**config.mk**
```make
export PLATFORM = asap7
export DESIGN_NAME = lfsr
export DESIGN_NICKNAME = d
export VERILOG_FILES = /design/src/rtl/lfsr_pkg.sv /design/src/rtl/lfsr.sv
export SDC_FILE = /design/constraint.sdc
export NUM_CORES = 1
export LEC_CHECK = 0
export ABC_AREA = 1
export CAP_MARGIN = 20
export CORE_AREA = 1.5 1.5 5.6 5.8
export CORNER = BC
export CTS_CLUSTER_DIAMETER = 5
export DETAILED_ROUTE_END_ITERATION = 8
export DIE_AREA = 0 0 7.1 7.3
export DONT_BUFFER_PORTS = 1
export GPL_TIMING_DRIVEN = 0
export HOLD_SLACK_MARGIN = 12.0
export SLEW_MARGIN = 5
export SYNTH_ARGS = -nofsm -noshare
export SYNTH_HDL_FRONTEND = slang
export SYNTH_SLANG_ARGS = --single-unit
export TNS_END_PERCENT = 20
```
**constraint.sdc**
```tcl
# times in ps, capacitances in fF
create_clock -name clk -period 120 [get_ports clk]
set_input_delay 12 -clock clk [delete_from_list [all_inputs] [get_ports clk]]
set_output_delay 12 -clock clk [all_outputs]
set_load 1 [all_outputs]
```
**src/rtl/lfsr_pkg.sv**
```systemverilog
// Shared tap-mask table for the maximal-length Fibonacci LFSR family.
// Masks use bit i = 1 to select state bit i into the feedback XOR.
package lfsr_pkg;

  localparam int LFSR_N_MIN = 2;
  localparam int LFSR_N_MAX = 32;

  // Maximal-length tap mask for an n-bit register; zero for unsupported widths.
  function automatic logic [31:0] lfsr_taps(input int unsigned n);
    logic [31:0] mask;
    case (n)
      32'd2:   mask = 32'h0000_0003;
      32'd3:   mask = 32'h0000_0006;
      32'd4:   mask = 32'h0000_000C;
      32'd5:   mask = 32'h0000_0014;
      32'd6:   mask = 32'h0000_0030;
      32'd7:   mask = 32'h0000_0060;
      32'd8:   mask = 32'h0000_00B8;
      32'd9:   mask = 32'h0000_0110;
      32'd10:  mask = 32'h0000_0240;
      32'd11:  mask = 32'h0000_0500;
      32'd12:  mask = 32'h0000_0829;
      32'd13:  mask = 32'h0000_100D;
      32'd14:  mask = 32'h0000_2015;
      32'd15:  mask = 32'h0000_6000;
      32'd16:  mask = 32'h0000_D008;
      32'd17:  mask = 32'h0001_2000;
      32'd18:  mask = 32'h0002_0400;
      32'd19:  mask = 32'h0004_0023;
      32'd20:  mask = 32'h0009_0000;
      32'd21:  mask = 32'h0014_0000;
      32'd22:  mask = 32'h0030_0000;
      32'd23:  mask = 32'h0042_0000;
      32'd24:  mask = 32'h00E1_0000;
      32'd25:  mask = 32'h0120_0000;
      32'd26:  mask = 32'h0200_0023;
      32'd27:  mask = 32'h0400_0013;
      32'd28:  mask = 32'h0900_0000;
      32'd29:  mask = 32'h1400_0000;
      32'd30:  mask = 32'h2000_0029;
      32'd31:  mask = 32'h4800_0000;
      32'd32:  mask = 32'h8020_0003;
      default: mask = 32'h0000_0000;
    endcase
    return mask;
  endfunction

endpackage

```
**src/rtl/lfsr.sv**
```systemverilog
// Left-shifting Fibonacci LFSR with seed load, zero-seed substitution and a
// one-cycle pulse each time the state returns to the loaded seed.
module lfsr
  import lfsr_pkg::*;
#(
  parameter int N = 4
) (
  input  logic         clk,
  input  logic         reset_n,
  input  logic         load_seed,
  input  logic [N-1:0] seed_data,
  output logic [N-1:0] lfsr_data,
  output logic         lfsr_done
);

  if ((N < LFSR_N_MIN) || (N > LFSR_N_MAX)) begin : g_bad_width
    $error("lfsr: parameter N out of supported range 2..32");
  end

  localparam logic [N-1:0] TAPS = N'(lfsr_taps(N));

  logic [N-1:0] data_q, data_d;
  logic [N-1:0] seed_q, seed_d;
  logic         done_q, done_d;
  logic         fb_s;
  logic [N-1:0] shift_s;
  logic [N-1:0] seed_fix_s;

  // An all-zero seed would lock the register up, so it is replaced by 1.
  always_comb begin
    fb_s       = ^(data_q & TAPS);
    shift_s    = {data_q[N-2:0], fb_s};
    seed_fix_s = (seed_data == {N{1'b0}}) ? {{(N-1){1'b0}}, 1'b1} : seed_data;
    data_d     = shift_s;
    seed_d     = seed_q;
    done_d     = 1'b0;
    if (load_seed) begin
      data_d = seed_fix_s;
      seed_d = seed_fix_s;
      done_d = 1'b0;
    end else begin
      data_d = shift_s;
      seed_d = seed_q;
      done_d = (shift_s == seed_q);
    end
  end

  always_ff @(posedge clk) begin
    if (!reset_n) begin
      data_q <= {N{1'b1}};
      seed_q <= {N{1'b1}};
      done_q <= 1'b0;
    end else begin
      data_q <= data_d;
      seed_q <= seed_d;
      done_q <= done_d;
    end
  end

  assign lfsr_data = data_q;
  assign lfsr_done = done_q;

endmodule

```
# Word level (Yosys, flattened, before mapping)
# Index checks and enable logic that the tools add are counted.
[totals] inputBits=7 elab_cells=10 reg_bits=9 out_inout_bits=5
[classes] mux=2 n_bitwise=1 n_reduce_logical=3 n_eq_ne=1
[ops] op="4-bit two-way mux" n=2
[ops] op="4-bit equality test" n=1
[ops] op="4-bit logical NOT" n=1
[ops] op="4-bit parity" n=1
[ops] op="2-bit OR reduction" n=1
[ops] op="1-bit NOT" n=1

# Logic depth before layout (Yosys ltp)
# Gate-level depths: netlist (run 1).
[depth] depth_word=3 mapped_depth=5 mapped_depth_nobuf=5

# Worst setup path after synthesis (run 1)
# No wires, ideal clock.
[synth_timing] path_type="reg-to-reg" start="reg data_q[2] (netlist: lfsr_data[2])" end="reg done_q (netlist: lfsr_done)" period_less_slack_ps=112.3 path_buffers=0 arrival_time_ps=97.2 setup_slack_ps=7.7 stages_incl_launch_ff=4 cell_sequence="DFFHQNx1 XOR2x1 XNOR2x1 NOR2x2"
[synth_via] elab_chain_len=2
[synth_lines] element="start, declared" line="lfsr.sv:22" rtl="logic [N-1:0] data_q, data_d;"
[synth_lines] element="start signal, assigned" line="lfsr.sv:50" rtl="data_q <= {N{1'b1}};"
[synth_lines] element="start signal, assigned" line="lfsr.sv:54" rtl="data_q <= data_d;"
[synth_lines] element="4-bit parity" line="lfsr.sv:31" rtl="fb_s = ^(data_q & TAPS);"
[synth_lines] element="4-bit equality test *" line="lfsr.sv:44" rtl="done_d = (shift_s == seed_q);"
[synth_lines] element="end signal, assigned" line="lfsr.sv:56" rtl="done_q <= done_d;"
[synth_lines] element="end, declared" line="lfsr.sv:24" rtl="logic done_q, done_d;"
# Mark *: on every way between the ends. The rest lies on a longest branch, timed or not.
# A chain may end at the register's enable or synchronous reset.

# Final worst setup path (run 1)
[layout_timing] start="reg data_q[2] (netlist: lfsr_data[2])" end="reg data_q[0] (netlist: lfsr_data[0])"
[layout_via] elab_chain_len=2
[layout_lines] element="4-bit parity" line="lfsr.sv:31"
[layout_lines] element="4-bit two-way mux" line="lfsr.sv:37" rtl="if (load_seed) begin"
# Every way passes these cells.

==> results of run 1 <==
[sequential cells by signal, summed over array words and instances, names as in the netlist]
signal,flops
lfsr_data,4
seed_q,4
lfsr_done,1
[routing by layer]
metal	vias to the layer above	global-route usage, %	part of all wire [%]
M1	163	-	-
M2	179	4.29	39
M3	20	4.85	42
M4	6	2.68	14
M5	0	1.02	3.1
M6	0	0	0
M7	-	0	0
[cell usage after synthesis (2+ instances only)]
library cell / count / area [µm²]
NOR2x2: 2 / 0.292
NAND2x2: 2 / 0.292
DFFHQNx1: 9 / 2.62
INVx1: 8 / 0.350
NAND2x1: 2 / 0.175
XOR2x1: 2 / 0.350
AO21x1: 9 / 0.787
XOR2x2: 2 / 0.321
[cell type report]
cell class | instances | share of cell area (%)
clock buffer | 4 | 3.55
inverter | 10 | 6.21
multi-input combinational | 25 | 36.2
sequential | 9 | 31.9
tap | 30 | 10.6
timing repair buffer | 13 | 11.5
[final timing paths]
kind | from | to | depth (start not counted)
worst max-delay path | lfsr_data[2] | lfsr_data[0] | 4
worst min-delay path | load_seed | lfsr_data[2] | 3
worst max register to register | lfsr_data[2] | lfsr_data[0] | 4
worst min register to register | seed_q[1] | seed_q[1] | 2
[power groups by stage]
stage               logic [mW]  clock network, mW  registers (mW)
floorplan               0.0436                  0           0.131
global placement        0.0462                  0           0.131
detailed placement      0.0461                  0           0.131
CTS                     0.0594             0.0840           0.128
global route            0.0618             0.0889           0.128
finish                  0.0591             0.0831           0.128
[per-stage QoR]
step           instance area (µm²)  power [mW]  hold WS [ps]  worst slack [ps]  util (%)
6_report                      8.22       0.270          13.9              5.01      50.1
5_1_grt                       8.22       0.279          13.7             0.903      50.1
4_1_cts                       8.22       0.271          13.6              3.67      50.1
3_5_place_dp                  6.98       0.178          12.6              4.39      42.6
3_3_place_gp                  6.98       0.177          12.6              4.64      42.6
2_1_floorplan                 6.11       0.174          11.5              7.67         -
[cells in the final DEF (no fill, tap or decap), drive strengths merged, types with 3 or more instances in the layout]
master / count
NAND2: 4
BUF: 17
NOR2: 3
INV: 10
AO21: 9
XOR2: 4
DFFHQN: 9
[worst register-to-register path, stage delays in order (launching register included)]
cell and delay [ps]:
DFFHQNx1 49, XOR2x1 26, AOI21x1 10, NAND2x1 10, BUFx2 13
[cells by family (layout without fill, tap and decap cells)]
family          count (synthesis)  after routing  share of synthesized area (%)
compound gates                 12             12                           18.4
buf+inv                        10             27                           8.35
flops                           9              9                           43.0
xor+xnor                        5              5                           13.8
simple gates                    8              8                           16.5
==> summary.txt, run 1 <==
Outcome
  • Status: finished clean

Setup path
  • WS Path Type: register to register
  • Worst path slowest cell: DFFHQNx1
  • Critical Path Sink Type: register
  • Delay-heaviest family, CP: flip-flops
  • Worst EP arrival: around 140 ps
  • Largest fanout on the critical path: 3
  • Critical path buffer and inverter count: 1
  • Crit path cell chain: XOR2x1 -> AOI21x1 -> NAND2x1 -> BUFx2
  • Register-to-register setup slack: ~5.0 ps
  • Worst EP required: 142 ps
  • Crit path launch type: register
  • CP max stage delay: around 49 ps

STA
  • Setup_tns: 0 ps
  • Minimum clock period: between 100 and 150 ps
  • Max-slew violations: 0
  • Worst Tran Pin Value: roughly 35 ps
  • Slew headroom: 89.1%
  • RSZ-0062 raised after global routing: false
  • Fmax: roughly 8700 MHz
  • Final Hold Fails: 0
  • Tcrit/Tclk final: about 96%
  • Final Setup Violations: 0
  • Max Clock Skew: roughly 1.3 ps

Clock network
  • Post-CTS Setup Inserts: 0
  • TritonCTS buffer count: 3
  • Clock buffer depth: 2
  • H-tree depth: 1
  • Hold_buf cts: 13
  • TritonCTS Sinks: 9
  • Post-CTS sizing: 0
  • TritonCTS clock tree: built
  • Clk root buf: BUFx2
  • Worst-path clk slew: approximately 13 ps
  • Clock Latency Late Sink: between 20 and 30 ps

Detailed routing
  • Pre-antenna DRT Iters: 2
  • WL/cell: 1.07 µm
  • M4 Routed Length: approximately 14 µm
  • Initial DRC Count: 9
  • WL M2: ~38 µm
  • WL M3: ~40 µm
  • Vias/cell: 4.04
  • Final ANT Viol Nets: 0
  • Vias: between 300 and 400
  • WL final: between 90 and 100 µm
  • # DRC: 0

Power and ir drop
  • Clock Power Share: 30.8%
  • Worst IR Drop VDD: about 0.0070 V
  • Leak: ~4.4 nW
  • Seq pwr share: a little under half
  • Internal: 196 µW
  • Power Density: roughly 33000 nW/µm²
  • Sw power: 73.8 µW
  • Logic pwr share: approximately 22%
  • Net Sw Frac: 27.3%

Synthesis
  • Ys Warns: 1
  • Synth Register Bits: 9
  • Synthesized net count: roughly 50
  • Register area share after synthesis: between 40% and 50%
  • Asr flop ratio synth: 0%
  • Post-Syn Instances: between 40 and 50
  • Synth cell types: 16
  • Syn Area/Cell: between 0.1 and 0.15 µm²
  • Dominant synthesized flop cell: DFFHQNx1
  • Post-Syn Area: a little over 6 µm²

Placement
  • GP Congestion: roughly 0.52
  • I/O Buffers: 0
  • DP Cell Count: between 70 and 80
  • Detail Placement HPWL: slightly above 70 µm

Cells and area
  • Fillers: 82
  • Nets: ~70
  • Layout cell share with drive strength beyond 1: a little over two fifths
  • Inserted Diodes: 0
  • Area taken by flip-flops and latches: ~2.6 µm²
  • Multi-input logic area: 2.97 µm²
  • Area growth syn-to-layout: 34.6%
  • Final std cells w/o fill: between 90 and 100

Floorplanning
  • Core Area: ~16 µm²
  • Die H: between 7 and 8 µm
  • Die W: a little over 7 µm
  • Die ar.: about 52 µm²
  • I/O Pins: 12
  • Cell Rows: 15
  • Initial Util: roughly 37%

Flow run
  • Max cap viols: 0

Global routing
  • Total GRT Usage: under 10%
  • Vias in the first global route: just under 400
  • First-pass GRT wire length: 158 µm
  • Largest net degree at the start of global routing: 9
  • GRT Residual Overflow: 0

Min path
  • Hold crit path type: primary input to register
(Power assumes the default switching activity.)
==> inputs of run 2 (changes only) <==
- CORE_AREA: 1.5 1.5 5.6 5.8 -> 1 1 5.1 5.3
- DIE_AREA: 0 0 7.1 7.3 -> 0 0 6.1 6.3
- clock period: 120 -> 100 ps (I/O delays scaled with it)
==> run 2 against run 1 <==
Compared with the run above: the run now ends with negative setup slack unresolved; power rose by 21%; combinational power rose by 25%; utilization rose by 0.98 points; hold slack improved by 2.7 ps; critical path depth fell by 1; setup slack got worse by 15 ps; critical path type unchanged; critical endpoint is now lfsr_done.
==> summary.txt, run 2 (synthesized netlist as in run 1, its figures left out) <==
Power and ir drop
  • Worst IR Drop VDD: ~0.0077 V
  • Leak: 4.56 nW
  • Power Density: 39100 nW/µm²
  • Overall Power: ~330 µW

Clock network
  • Post-CTS Setup Inserts: 0
  • Worst-path clk slew: approximately 13 ps
  • Clk root buf: BUFx2
  • TritonCTS buffer count: 3
  • Clock buffer depth: 2
  • TritonCTS Sinks: 9
  • TritonCTS clock tree: built
  • Clock Latency Late Sink: about 28 ps
  • H-tree depth: 1

Global routing
  • Largest net degree at the start of global routing: 9
  • GRT Residual Overflow: 0
  • Total GRT Usage: 3.85%
  • First-pass GRT wire length: 169 µm
  • Vias in the first global route: a little over 400

Placement
  • Detail Placement HPWL: around 69 µm
  • I/O Buffers: 0
  • DP Worst Slack: -15.5 ps
  • GP Congestion: approximately 0.51
  • Placed cell area: 6.98 µm²

Setup path
  • WS Path Type: register to register
  • Reg2reg start: lfsr_data[2]
  • Largest fanout on the critical path: 3
  • Worst setup path end: lfsr_done
  • Crit path launch type: register
  • Critical Path Sink Type: register
  • Worst EP required: ~120 ps
  • Register-to-register setup slack: -10 ps
  • R2R cell count: 3
  • Critical path origin: lfsr_data[2]
  • Reg-to-reg critical path endpoint: lfsr_done
  • Worst EP arrival: between 100 and 150 ps

Cells and area
  • Nets: 71
  • Final core occ: 51.1%
  • Area growth syn-to-layout: 37.2%
  • Layout cell share with drive strength beyond 1: 46.0%
  • Most common cell after layout, fill and taps aside: BUFx2
  • Final Cell Area: ~8.4 µm²
  • Inserted Diodes: 0
  • Commonest non-fill, non-tap cells in the layout: 19 x BUFx2, 9 x AO21x1, 8 x INVx1, 8 x DFFHQNx1

Floorplanning
  • Die ar.: ~38 µm²
  • Die H: 6.30 µm
  • I/O Pins: 12
  • Initial Util: between 30% and 40%
  • Die W: about 6.1 µm
  • Cell Rows: 15
  • Core Area: 16.4 µm²

STA
  • Final Hold Fails: 0
  • Setup_tns: -15.0 ps
  • Minimum clock period: roughly 110 ps
  • RSZ-0062 raised after global routing: true
  • Slew headroom: between 90% and 100%
  • Fmax: between 9000 and 10000 MHz
  • Tcrit/Tclk final: 110%
  • Worst Tran Pin Value: between 20 and 30 ps
  • Max Clock Skew: roughly 1.2 ps
  • Max-slew violations: 0
  • Final Setup Violations: 3
  • Setup ws final: -9.90 ps

Min path
  • Hold crit path type: primary input to register

Detailed routing
  • Pre-antenna DRT Iters: 2
  • Vias: 382
  • WL M2: 35 µm
  • M4 Routed Length: around 12 µm
  • Initial DRC Count: 1
  • Uppermost layer routed: M5
  • Vias/cell: a little over 4
  • Final ANT Viol Nets: 0
  • WL final: between 90 and 100 µm
  • WL/cell: 1.02 µm
  • WL M3: slightly above 40 µm
  • # DRC: 0

Outcome
  • Failing checks: negative setup slack
  • Status: finished, violations left

Flow run
  • Max cap viols: 0
==> run 2: repair_timing <==
action / in CTS / in global routing
resized for setup: 0 / 1
pin swaps: 0 / 0
hold endpoints to repair: 9 / 0
hold buffers: 15 / 0
endpoints found under the setup margin: 3 / 3
gates cloned: 0 / 0
==> run 2: routing by layer <==
| metal | vias up | GRT usage (%) |
|---|---|---|
| M1 | 167 | - |
| M2 | 186 | 6.49 |
| M4 | 10 | 3.78 |
| M3 | 19 | 6.83 |
| M5 | 0 | 2.18 |
| M7 | - | 0 |
| M6 | 0 | 0 |
==> run 2: how the worst min path moves through the flow <==
| stage | depth (start not counted) | start | endpoint |
|---|---|---|---|
| 4_1_cts | 5 | reset_n | lfsr_data[0] |
| 2_1_floorplan | 2 | load_seed | lfsr_data[0] |
| 3_3_place_gp | 2 | load_seed | seed_q[0] |
| 6_report | 5 | reset_n | lfsr_data[0] |
| 5_1_grt | 5 | reset_n | lfsr_data[0] |
| 3_5_place_dp | 2 | load_seed | seed_q[0] |
==> run 2: layout make-up <==
cell class / instances / area [µm²]
timing repair buffer: 15 / 1.09
tap: 30 / 0.875
fill: 86 / 8.02
inverter: 10 / 0.510
multi-input combinational: 25 / 2.97
sequential: 9 / 2.64
clock buffer: 4 / 0.292
==> run 2: stage by stage <==
| stage | std cells | hold slack, ps |
|---|---|---|
| finish | 93 | 16.6 |
| global route | 93 | 17.1 |
| CTS | 93 | 16.3 |
| detailed placement | 74 | 10.5 |
| global placement | 74 | 10.4 |
| floorplan | 44 | 9.53 |
==> run 2: critical path, stage by stage (launching register included) <==
cell and delay [ps]:
DFFHQNx2 49, XOR2x1 25, XNOR2x1 21, NOR2x2 8
==> run 2: where the power goes <==
part           internal (mW)  leakage, nW  total (mW)  switching (mW)
combinational         0.0384         3.09      0.0738          0.0355
clock                 0.0529        0.174       0.100          0.0473
sequential             0.146         1.30       0.154         0.00801
